$ cat config.mk
export PLATFORM = asap7
export DESIGN_NAME = buzzer_sequencer
export DESIGN_NICKNAME = d
export VERILOG_FILES = /design/src/rtl/buzzer_sequencer.sv
export SDC_FILE = /design/constraint.sdc
export NUM_CORES = 1
export LEC_CHECK = 0
export CAP_MARGIN = 20
export CORE_AREA = 1 1 16.2 16.4
export CORNER = BC
export DETAILED_ROUTE_END_ITERATION = 7
export DIE_AREA = 0 0 17.2 17.4
export DONT_BUFFER_PORTS = 1
export HOLD_SLACK_MARGIN = 15.0
export SETUP_SLACK_MARGIN = 20.0
export SLEW_MARGIN = 5
export SYNTH_ARGS = -nofsm -noshare
export SYNTH_HDL_FRONTEND = slang
export SYNTH_SLANG_ARGS = --single-unit
$ cat constraint.sdc
# times in ps, capacitances in fF
create_clock -name clk -period 440 [get_ports clk]
set_input_delay 22 -clock clk [delete_from_list [all_inputs] [get_ports clk]]
set_output_delay 22 -clock clk [all_outputs]
set_load 1 [all_outputs]
$ cat src/rtl/buzzer_sequencer.sv
`default_nettype none
// ============================================================================
// Module      : buzzer_sequencer
// Description : Beep-pattern generator: N beeps of a square-wave tone with
//               programmable tone half-period, beep length and inter-beep gap.
// Revision    : 1.0  initial release
// ============================================================================
module buzzer_sequencer #(
  parameter int TICK_DIV = 50000
) (
  input  logic        clk,
  input  logic        rst,
  input  logic        en,
  input  logic        start,
  input  logic [15:0] half_period,
  input  logic [15:0] on_time,
  input  logic [15:0] off_time,
  input  logic [7:0]  repeat_cnt,
  output logic        buzz_out,
  output logic        busy,
  output logic        done
);

  localparam int                 c_PRE_W    = (TICK_DIV > 1) ? $clog2(TICK_DIV) : 1;
  localparam logic [c_PRE_W-1:0] c_PRE_LAST = c_PRE_W'(TICK_DIV - 1);
  localparam logic [c_PRE_W-1:0] c_PRE_ONE  = c_PRE_W'(1);

  localparam logic [1:0] c_IDLE = 2'd0;
  localparam logic [1:0] c_ON   = 2'd1;
  localparam logic [1:0] c_OFF  = 2'd2;

  logic [1:0]         r_state, w_next_state;
  logic [15:0]        r_hp, r_on, r_off;
  logic [7:0]         r_rem;
  logic [c_PRE_W-1:0] r_pre;
  logic [15:0]        r_tick, r_tone;
  logic               r_buzz, r_busy, r_done;

  logic [15:0]        w_hp_n, w_on_n, w_off_n;
  logic [7:0]         w_rem_n;
  logic [c_PRE_W-1:0] w_pre_n;
  logic [15:0]        w_tick_n, w_tone_n;
  logic               w_buzz_n, w_busy_n, w_done_n;

  logic               w_start_ok, w_go, w_pre_last, w_on_end, w_off_end, w_last_beep;
  logic               w_tone_wrap;
  logic [15:0]        w_tone_last;
  logic [c_PRE_W-1:0] w_pre_adv;
  logic [15:0]        w_tick_adv;

  assign w_start_ok  = start & en;
  assign w_go        = w_start_ok && (repeat_cnt != 8'd0) && (on_time != 16'd0);
  assign w_pre_last  = (r_pre == c_PRE_LAST);
  assign w_on_end    = w_pre_last && (r_tick == r_on - 16'd1);
  // A zero gap still spends one cycle in OFF before the next beep.
  assign w_off_end   = (r_off == 16'd0) || (w_pre_last && (r_tick == r_off - 16'd1));
  assign w_last_beep = (r_rem == 8'd1);
  assign w_tone_last = (r_hp == 16'd0) ? 16'd0 : r_hp - 16'd1;
  assign w_tone_wrap = (r_tone == w_tone_last);
  assign w_pre_adv   = w_pre_last ? '0 : r_pre + c_PRE_ONE;
  assign w_tick_adv  = w_pre_last ? r_tick + 16'd1 : r_tick;

  always_ff @(posedge clk) begin
    if (!rst) r_state <= c_IDLE;
    else      r_state <= w_next_state;
  end

  always_comb begin
    w_next_state = r_state;
    case (r_state)
      c_IDLE: if (w_go) w_next_state = c_ON;
      c_ON: begin
        if (!en)           w_next_state = c_IDLE;
        else if (w_on_end) w_next_state = w_last_beep ? c_IDLE : c_OFF;
      end
      c_OFF: begin
        if (!en)            w_next_state = c_IDLE;
        else if (w_off_end) w_next_state = c_ON;
      end
      default: w_next_state = c_IDLE;
    endcase
  end

  // Next values for counters, latched config and the registered outputs.
  always_comb begin
    w_hp_n   = r_hp;
    w_on_n   = r_on;
    w_off_n  = r_off;
    w_rem_n  = r_rem;
    w_pre_n  = r_pre;
    w_tick_n = r_tick;
    w_tone_n = r_tone;
    w_buzz_n = 1'b0;
    w_busy_n = 1'b0;
    w_done_n = 1'b0;
    case (r_state)
      c_IDLE: begin
        if (w_start_ok) begin
          w_hp_n   = half_period;
          w_on_n   = on_time;
          w_off_n  = off_time;
          w_rem_n  = repeat_cnt;
          w_pre_n  = '0;
          w_tick_n = 16'd0;
          w_tone_n = 16'd0;
          if (w_go) begin
            w_buzz_n = 1'b1;
            w_busy_n = 1'b1;
          end else begin
            w_done_n = 1'b1;
          end
        end
      end
      c_ON: begin
        if (en) begin
          if (w_on_end) begin
            w_rem_n  = r_rem - 8'd1;
            w_pre_n  = '0;
            w_tick_n = 16'd0;
            w_busy_n = !w_last_beep;
            w_done_n = w_last_beep;
          end else begin
            w_pre_n  = w_pre_adv;
            w_tick_n = w_tick_adv;
            w_busy_n = 1'b1;
            if (w_tone_wrap) begin
              w_tone_n = 16'd0;
              w_buzz_n = ~r_buzz;
            end else begin
              w_tone_n = r_tone + 16'd1;
              w_buzz_n = r_buzz;
            end
          end
        end
      end
      c_OFF: begin
        if (en) begin
          w_busy_n = 1'b1;
          if (w_off_end) begin
            w_pre_n  = '0;
            w_tick_n = 16'd0;
            w_tone_n = 16'd0;
            w_buzz_n = 1'b1;
          end else begin
            w_pre_n  = w_pre_adv;
            w_tick_n = w_tick_adv;
          end
        end
      end
      default: ;
    endcase
  end

  always_ff @(posedge clk) begin
    if (!rst) begin
      r_hp   <= 16'd0;
      r_on   <= 16'd0;
      r_off  <= 16'd0;
      r_rem  <= 8'd0;
      r_pre  <= '0;
      r_tick <= 16'd0;
      r_tone <= 16'd0;
      r_buzz <= 1'b0;
      r_busy <= 1'b0;
      r_done <= 1'b0;
    end else begin
      r_hp   <= w_hp_n;
      r_on   <= w_on_n;
      r_off  <= w_off_n;
      r_rem  <= w_rem_n;
      r_pre  <= w_pre_n;
      r_tick <= w_tick_n;
      r_tone <= w_tone_n;
      r_buzz <= w_buzz_n;
      r_busy <= w_busy_n;
      r_done <= w_done_n;
    end
  end

  assign buzz_out = r_buzz;
  assign busy     = r_busy;
  assign done     = r_done;

endmodule
`default_nettype wire

==> metrics, run 1 <==
outcome=complete, no violations; total CTS buffers=9; gr usage total=0.0894; #FFs+latches synth=109; Detail Route Antenna Nets=0; count of final setup violators=0; arrival time worst endpoint=roughly 440 ps; maximum VDD drop=roughly 3 mV; clock-pin slew on the worst setup and hold paths=between 20 and 30 ps; Mean Syn Cell Area=about 0.13 um^2; Adder-Cell Fraction of Synth Area=0.00258; Layout Skew=6.31 ps; Port Buf Inserts=0; setup_tns=0 ps; max-cap viol count=0; vias in the first global route=7,242; initial DRC count=169; vias per cell=7.28; Clock Tree Root=BUFx4; Crit path largest cell delay=58 ps; M4 global-route usage=0.0235; Multi-input gate area=64.2 um^2; Compound-Gate Fraction of Synth Area=0.201; die width=roughly 17 um; cells along the critical path=AND4x1 -> AND5x1 -> XNOR2x2 -> OR4x1 -> OR4x1 -> AO21x2 -> OR2x2 -> OA21x2 -> OA211x2; die area=299 um^2; routability cong.=0.547; fin util=0.522; drt total wl=2270 um; first-pass GRT wire length=about 3500 um; crit path kind=reg2reg; final max-slew violation count=0; diodes inserted=0; worst reg2reg startpoint=r_off[1]; final hold vios=0; P&R area growth vs syn=17.6%; dpl hpwl=1530 um; hold crit path type=in2reg; ratio of cells with drive above 1 in the final layout=0.504; XOR/XNOR Fraction of Synth Area=0.126; reg2reg end=r_tone[1]; CP required=492 ps; Reg2Reg Depth=9; Max-slew headroom=0.421; largest net degree at the start of global routing=70; fin crit share=0.885; Worst-Margin Slew=185 ps; row count=56; clock latency on the worst-skew pair=54 ps; Simple-Gate Fraction of Synth Area=0.300; drt wl/cell=between 2 and 2.5 um; grt M2 use=0.197; Final Critical Period=~400 ps; Worst Hold Depth=4; 1st-pass router iterations=4; fmax=2.57 GHz; Cells after Synth=772; Cell Area, Synth=102 um^2; clk buf depth=2; Distinct cells, synth=43; Final Worst Setup Slack=between 50 and 60 ps; worst slack at placement=about 50 ps; H-tree lvl count=3; GR Overflow Total=0; IO Pins=63; Slowest cell on crit path=DFFHQNx1; core area=between 200 and 250 um^2; Seq/Total Area, Yosys=0.312; GRT busiest layer=M2; Nets=1,013; DP Cell Count=835; Mapped Nets=around 830; M3 WL=~1200 um; Global Route M3 Usage=0.192; crit-path max FO=18; CTS tree=done; hold endpoint=done; wl on M2=roughly 900 um; Top cell by count, worst path=OR4x1; crit path from=r_off[1]; register area=31.8 um^2; startpoint type of the worst setup path=flop; routed wl M4=152 um; Die Height=~17 um; vias=7,785; Leak=approximately 0.077 uW; fill count=1,120; Yosys warning total=1; worst hold start=start; Power Density=7800 nW/um^2; CTS sink count=~110; # DRC=0; fin cells=1,070; Critical Path End Type=flop; r2r setup slk=roughly 50 ps; Initial Utilization=0.444; RSZ-0062 raised after global routing=false; largest family of logic cells by synthesized area=simple AND/OR/NAND/NOR gates
## cells by family (layout without fill, tap and decap cells)
logic type               Yosys count  in the layout
buffers and inverters             93            279
XOR/XNOR                          80             80
adder cells (fa/ha/maj)            2              2
AND/OR/NAND/NOR                  309            309
flip-flops                       109            109
AO/OA/AOI/OAI                    179            179
## worst max path at each step
stage | cells past startpoint | slack, ps | to
after floorplan | 13 | 112 | r_tone[6]
after global placement | 9 | 54 | r_tone[2]
after detailed placement | 9 | 50 | r_tone[1]
after CTS | 9 | 53 | r_tone[1]
after global routing | 9 | 40 | r_tone[1]
final | 9 | 50 | r_tone[1]
## where the power goes
group          switching (uW)  leakage, uW  total, uW  internal [uW]
sequential               24.5       0.0178        416            392
clock                     146      0.00165        241           94.2
combinational             117       0.0576        278            161
total                     288       0.0770        935            647
## worst max-delay path, delay by kind of cell (launching register included)
kind | cells | cell delay [ps]
xor+xnor | 1 | 28
compound gates | 3 | 110
simple gates | 5 | 185
flops | 1 | 58
## sequential cells by signal, summed over array words and instances (netlist names)
name      flops
r_state       2
r_rem         8
buzz_out      1
r_pre        16
r_hp         16
r_tone       16
r_on         16
done          1
r_off        16
busy          1
r_tick       16
## cell usage in the layout, fill, tap and decap left out, types with 20 or more instances in the layout
master,instances
NAND2x1,67
NOR2x1,20
OR3x1,29
OA21x2,26
BUFx2,220
OR4x1,25
AO21x1,30
AND3x1,51
XNOR2x2,54
AND2x2,39
XOR2x2,26
AND4x1,22
OA211x2,64
DFFHQNx1,109
INVx1,43
## stage by stage
step	hold WS (ps)	instance area (um^2)	total power, uW
global placement	33.2	101	651
floorplan	33.1	102	648
CTS	-2.15	116	922
finish	17.7	120	935
detailed placement	33.3	101	654
global route	15.1	120	957
## per-layer routing
metal | up-vias | part of all wire
M4 | 42 | 0.067
M6 | 0 | 0
M3 | 357 | 0.52
M7 | - | 0
M2 | 4274 | 0.40
M1 | 3112 | -
M5 | 0 | 0.017
## what timing repair did
action | CTS | global route
gates resized for setup | 0 | 0
setup buffers | 0 | 0
hold buffers | 171 | 48
endpoints found under the hold margin | 94 | 24
setup endpoints to repair | 0 | 0
## synthesized netlist by cell type, drive strengths merged
cell / number / share of area
AND5: 8 / 0.014
AND3: 56 / 0.053
DFFHQN: 109 / 0.31
OA211: 64 / 0.073
XOR2: 26 / 0.041
OAI22: 6 / 0.0086
MAJ: 2 / 0.0026
NAND3: 3 / 0.0060
XNOR2: 54 / 0.085
AOI21: 17 / 0.019
AOI211: 4 / 0.0069
AO31: 1 / 0.0023
AO21: 31 / 0.027
AO222: 1 / 0.0017
OR5: 13 / 0.015
AO32: 2 / 0.0023
AO221: 1 / 0.0014
OA22: 2 / 0.0029
BUF: 50 / 0.040
AO22: 2 / 0.0026
NAND2: 68 / 0.058
OR2: 12 / 0.010
INV: 43 / 0.018
OR4: 25 / 0.025
AO211: 1 / 0.0023
OAI21: 19 / 0.022
AND2: 46 / 0.043
AOI22: 2 / 0.0029
NOR3: 6 / 0.0094
AND4: 23 / 0.023
NOR2: 20 / 0.017
OA21: 26 / 0.026
OR3: 29 / 0.025
## cell type report
type | count | share of cell area
flip-flops and latches | 109 | 0.265
clock buffers | 11 | 0.0119
inverters | 43 | 0.0157
clock inverters | 5 | 0.00973
well taps | 112 | 0.0273
repair buffers | 220 | 0.134
multi-input cells | 570 | 0.536
(Power assumes the default switching activity.)
==> run 2, diff against run 1 <==
Settings changed: CELL_PAD_IN_SITES_DETAIL_PLACEMENT from default to 0, CELL_PAD_IN_SITES_GLOBAL_PLACEMENT from default to 1, PLACE_DENSITY_LB_ADDON from default to 0.1.
==> metrics, run 2 (synthesis gave the netlist of run 1 again) <==
M4 global-route usage=0.0227 (-0.000775); Critical Path End Type=flop; total CTS buffers=9 (unchanged); part of the power in the clock network=0.254 (-0.003); dpl hpwl=1560 um (+1.9%); drt wl/cell=2.10 um (-1.3%); largest net degree at the start of global routing=71 (+1.4%); Leak=0.0769 uW (-0.17%); maximum VDD drop=3.51 mV (+20%); CTS tree=done; 1st-pass router iterations=4 (unchanged); ratio of cells with drive above 1 in the final layout=0.503 (-0.00156); outcome=complete, no violations; vias=7,663 (-1.6%); fin crit share=0.899 (+0.0136); count of final setup violators=0 (unchanged); Nets=1,011 (-0.20%); IO Pins=63 (unchanged); GR Overflow Total=0 (unchanged); gr usage total=0.0886 (-0.000764); switching share of power=0.307 (-0.00120); CP required=491 ps (about the same); die area=299 um^2 (unchanged); H-tree lvl count=3 (unchanged); fmax=2.53 GHz (-1.5%); # DRC=0 (unchanged); vias in the first global route=7,074 (-2.3%); Detail Route Antenna Nets=0 (unchanged); Layout Skew=6.00 ps (-0.310 ps); drt total wl=2240 um (-1.6%); cells along the critical path=AND4x1 -> AND5x1 -> XNOR2x2 -> OR4x1 -> OR4x1 -> AO21x2 -> OR2x2 -> OA21x2 -> OA211x2; Slowest cell on crit path=DFFHQNx1; final max-slew violation count=0 (unchanged); routability cong.=0.559 (+2.1%); Max-slew headroom=0.505 (+0.0842); row count=56 (unchanged); Final Hold Slack=17.9 ps (+0.169 ps); Die Height=17.4 um (unchanged); grt M2 use=0.204 (+0.00637); arrival time worst endpoint=446 ps (+5 ps); GRT busiest layer=M2; Internal=644 uW (-0.50%); core area=229 um^2 (unchanged); crit-path max FO=18 (unchanged); Top cell by count, worst path=OR4x1; RSZ-0062 raised after global routing=false; Power Density=7770 nW/um^2 (-0.37%); Port Buf Inserts=0 (unchanged); Initial Utilization=0.444 (unchanged); clock-pin slew on the worst setup and hold paths=30 ps (+3 ps); die width=17.2 um (unchanged); max-cap viol count=0 (unchanged); fill count=1,125 (+0.45%); most common cell after layout, fill and taps aside=BUFx2; first-pass GRT wire length=3470 um (-0.91%); hold crit path type=in2reg; Crit path largest cell delay=59 ps (+2 ps); Psw=285 uW (-1.1%); clk buf depth=2 (unchanged); final hold vios=0 (unchanged); clock latency on the worst-skew pair=54 ps (about the same); Clock Tree Root=BUFx4; Global Route M3 Usage=0.183 (-0.00883); most frequent cells in the layout=BUFx2, DFFHQNx1, NAND2x1; Worst-Margin Slew=158 ps (-27.0 ps); vias per cell=7.18 (-1.3%); Pwr Total=929 uW (-0.67%); initial DRC count=159 (-5.9%); Comb pwr share=0.298 (about the same); setup_tns=0 ps (unchanged); P&R area growth vs syn=17.2%; diodes inserted=0 (unchanged); CTS sink count=109 (unchanged); startpoint type of the worst setup path=flop; post_cts resized=0 (unchanged); Final Critical Period=395 ps (+5.98 ps); crit path kind=reg2reg; Seq pwr share=0.448 (+0.003)
==> run 2: cell type report <==
type	instances	area (um^2)	share of cell area
multi-input cells	570	64.2	0.537
flip-flops and latches	109	31.8	0.266
repair buffers	218	16.0	0.134
well taps	112	3.27	0.0273
inverters	43	1.88	0.0157
clock buffers	10	1.36	0.0113
clock inverters	5	1.02	0.00854
==> run 2: final timing paths <==
path	start	slack (ps)	cells past startpoint	end
setup reg to reg	r_off[1]	45	9	r_tone[1]
hold reg to reg	r_pre[3]	46	2	r_pre[3]
setup / recovery	r_off[1]	45	9	r_tone[1]
hold / removal	start	18	4	done
==> run 2: through the flow <==
step           cell area (um^2)  cells  utilization  setup WS [ps]
6_report                    119   1067        0.521           44.5
5_1_grt                     119   1067        0.521           37.7
4_1_cts                     116   1021        0.506           49.4
3_5_place_dp                101    835        0.441           47.0
3_3_place_gp                101    835        0.441           54.8
2_1_floorplan               102    772            -            112
==> run 2: worst max-delay path, delay by kind of cell (launching register included) <==
kind                      cells  cell delay, ps
AOI/OAI and AO/OA             3             111
xor gates and xnor gates      1              28
DFF                           1              59
and+or+nand+nor               5             187
==> run 2: metal layers <==
layer | up-vias | wire length, um
M7 | - | 0
M6 | 0 | 0
M5 | 0 | 52
M4 | 47 | 131
M3 | 275 | 1130
M2 | 4234 | 924
M1 | 3107 | -
==> run 2: power by group through the flow <==
stage	clock [uW]	sequential, uW	combinational (uW)
after global routing	249	418	287
after floorplan	0	424	224
after detailed placement	0	431	224
final	236	416	276
after global placement	0	430	222
after CTS	239	416	266
==> run 2: timing repair <==
item / in CTS / in global routing
setup buffers: 0 / 0
endpoints found under the hold margin: 101 / 23
hold buffers: 171 / 46
==> run 3, diff against run 2 <==
Settings changed: CTS_BUF_LIST from default to BUFx16f_ASAP7_75t_R, GPL_TIMING_DRIVEN from default to 0, PLACE_DENSITY from default to 0.76, PLACE_DENSITY_LB_ADDON 0.1 to default.
==> metrics, run 3 (synthesis gave the netlist of run 1 again) <==
fin crit share=0.821 (-0.0779); routed wl M4=220 um (+68%); hold crit path type=in2reg; drt total wl=2350 um (+5.1%); M3 WL=1160 um (+2.5%); fin util=0.526 (+0.00515); Reg2Reg Depth=11 (+2); 1st-pass router iterations=4 (unchanged); largest net degree at the start of global routing=22 (-69%); drt wl/cell=2.23 um (+6.3%); die area=299 um^2 (unchanged); most common cell after layout, fill and taps aside=BUFx2; fill count=1,140 (+1.3%); final max-slew violation count=0 (unchanged); diodes inserted=0 (unchanged); Detail Route Antenna Nets=0 (unchanged); vias=7,949 (+3.7%); Worst-Margin Slew=68.0 ps (-90.3 ps); core area=229 um^2 (unchanged); initial DRC count=158 (-0.63%); Layout Skew=4.92 ps (-1.08 ps); Port Buf Inserts=0 (unchanged); top layer in use=M5; CP required=474 ps (-17 ps); routability cong.=0.575 (+2.9%); vias per cell=7.53 (+4.9%); count of final setup violators=0 (unchanged); Nets=998 (-1.3%); arrival time worst endpoint=395 ps (-51 ps); outcome=complete, no violations; gr usage total=0.0950 (+0.00636); dpl hpwl=1700 um (+8.8%); total CTS buffers=9 (unchanged); ratio of cells with drive above 1 in the final layout=0.495 (-0.00739); fin cells=1,055 (-1.1%); Power Density=8920 nW/um^2 (+15%); crit-path max FO=10 (-8); clock latency on the worst-skew pair=41 ps (-13 ps); Final Critical Period=361 ps (-34.3 ps); # DRC=0 (unchanged); CTS tree=done; P&R area growth vs syn=18.4%; final hold vios=0 (unchanged); Initial Utilization=0.444 (unchanged); setup_tns=0 ps (unchanged); DP Cell Count=884 (+5.9%); clk buf depth=2 (unchanged); row count=56 (unchanged); RSZ-0062 raised after global routing=false; die width=17.2 um (unchanged); Die Height=17.4 um (unchanged); Critical Path End Type=flop; wl on M2=920 um (-0.43%); IO Pins=63 (unchanged); maximum VDD drop=3.80 mV (+8.2%); post_cts resized=0 (unchanged); Clock Tree Root=BUFx16f; GR Overflow Total=0 (unchanged); crit path kind=reg2reg; first-pass GRT wire length=3700 um (+6.7%); Leak=0.0801 uW (+4.1%); most frequent cells in the layout=BUFx2, DFFHQNx1, NAND2x1; fmax=2.77 GHz (+9.5%); max-cap viol count=0 (unchanged); CTS sink count=109 (unchanged); vias in the first global route=7,502 (+6.1%); startpoint type of the worst setup path=flop; Max-slew headroom=0.788 (+0.282); H-tree lvl count=3 (unchanged); clock-pin slew on the worst setup and hold paths=13 ps (-17 ps); Worst Hold Depth=3 (-1)
run 3: changes by cell type in the layout (fill, tap and decap cells not counted), sizes merged:
cell,before,now
BUF,228,214
INV,46,48
run 3: routing by layer:
layer  vias to the layer above  GRT usage
M2                        4394      0.221
M4                          50     0.0262
M7                           -          0
M3                         423      0.195
M6                           0          0
M5                           0     0.0178
M1                        3082          -
run 3: final cells by class:
cell class                      count  area [um^2]  share of cell area
Multi-Input combinational cell    570         64.1               0.532
Sequential cell                   109         31.8               0.263
Timing Repair Buffer              155         11.3              0.0937
Buffer                             50         4.10              0.0340
Tap cell                          112         3.27              0.0271
Clock buffer                        9         2.89              0.0239
Inverter                           43         1.88              0.0156
Clock inverter                      7         1.30              0.0108
run 3: per-stage QoR:
stage                     instance area [um^2]  total power (uW)  setup slack (ps)  hold WS (ps)
final                                      121              1080              78.8          17.2
after global routing                       121              1100              71.8          15.8
after CTS                                  121              1080              82.0          15.0
after detailed placement                   105               669              85.5          33.3
after global placement                     105               667              88.2          33.2
after floorplan                            102               648               112          33.1
run 3: what timing repair did:
| action | in CTS | in global routing |
|---|---|---|
| setup buffers | 0 | 0 |
| hold endpoints to repair | 64 | 1 |
| hold buffers | 154 | 1 |
run 3: final timing paths:
path / from / end / slack [ps]
setup / recovery: r_off[6] / r_tone[11] / 79
hold / removal: repeat_cnt[5] / r_rem[5] / 17
setup reg to reg: r_off[6] / r_tone[11] / 79
hold reg to reg: r_pre[3] / r_pre[3] / 47
run 3: critical path: stages (launching register included):
cell and delay [ps]:
DFFHQNx1 55, AND4x1 39, AND5x1 40, XNOR2x2 29, OR4x1 23, OR4x1 33, AO21x2 30, OR2x2 21
BUFx6f 15, OA21x2 26, BUFx12f 19, AND3x4 17
run 3: report_power, final:
group          internal, uW  switching (uW)  total [uW]
sequential              395            21.2         416
combinational           159             120         280
clock                   203             178         381
total                   757             320        1080
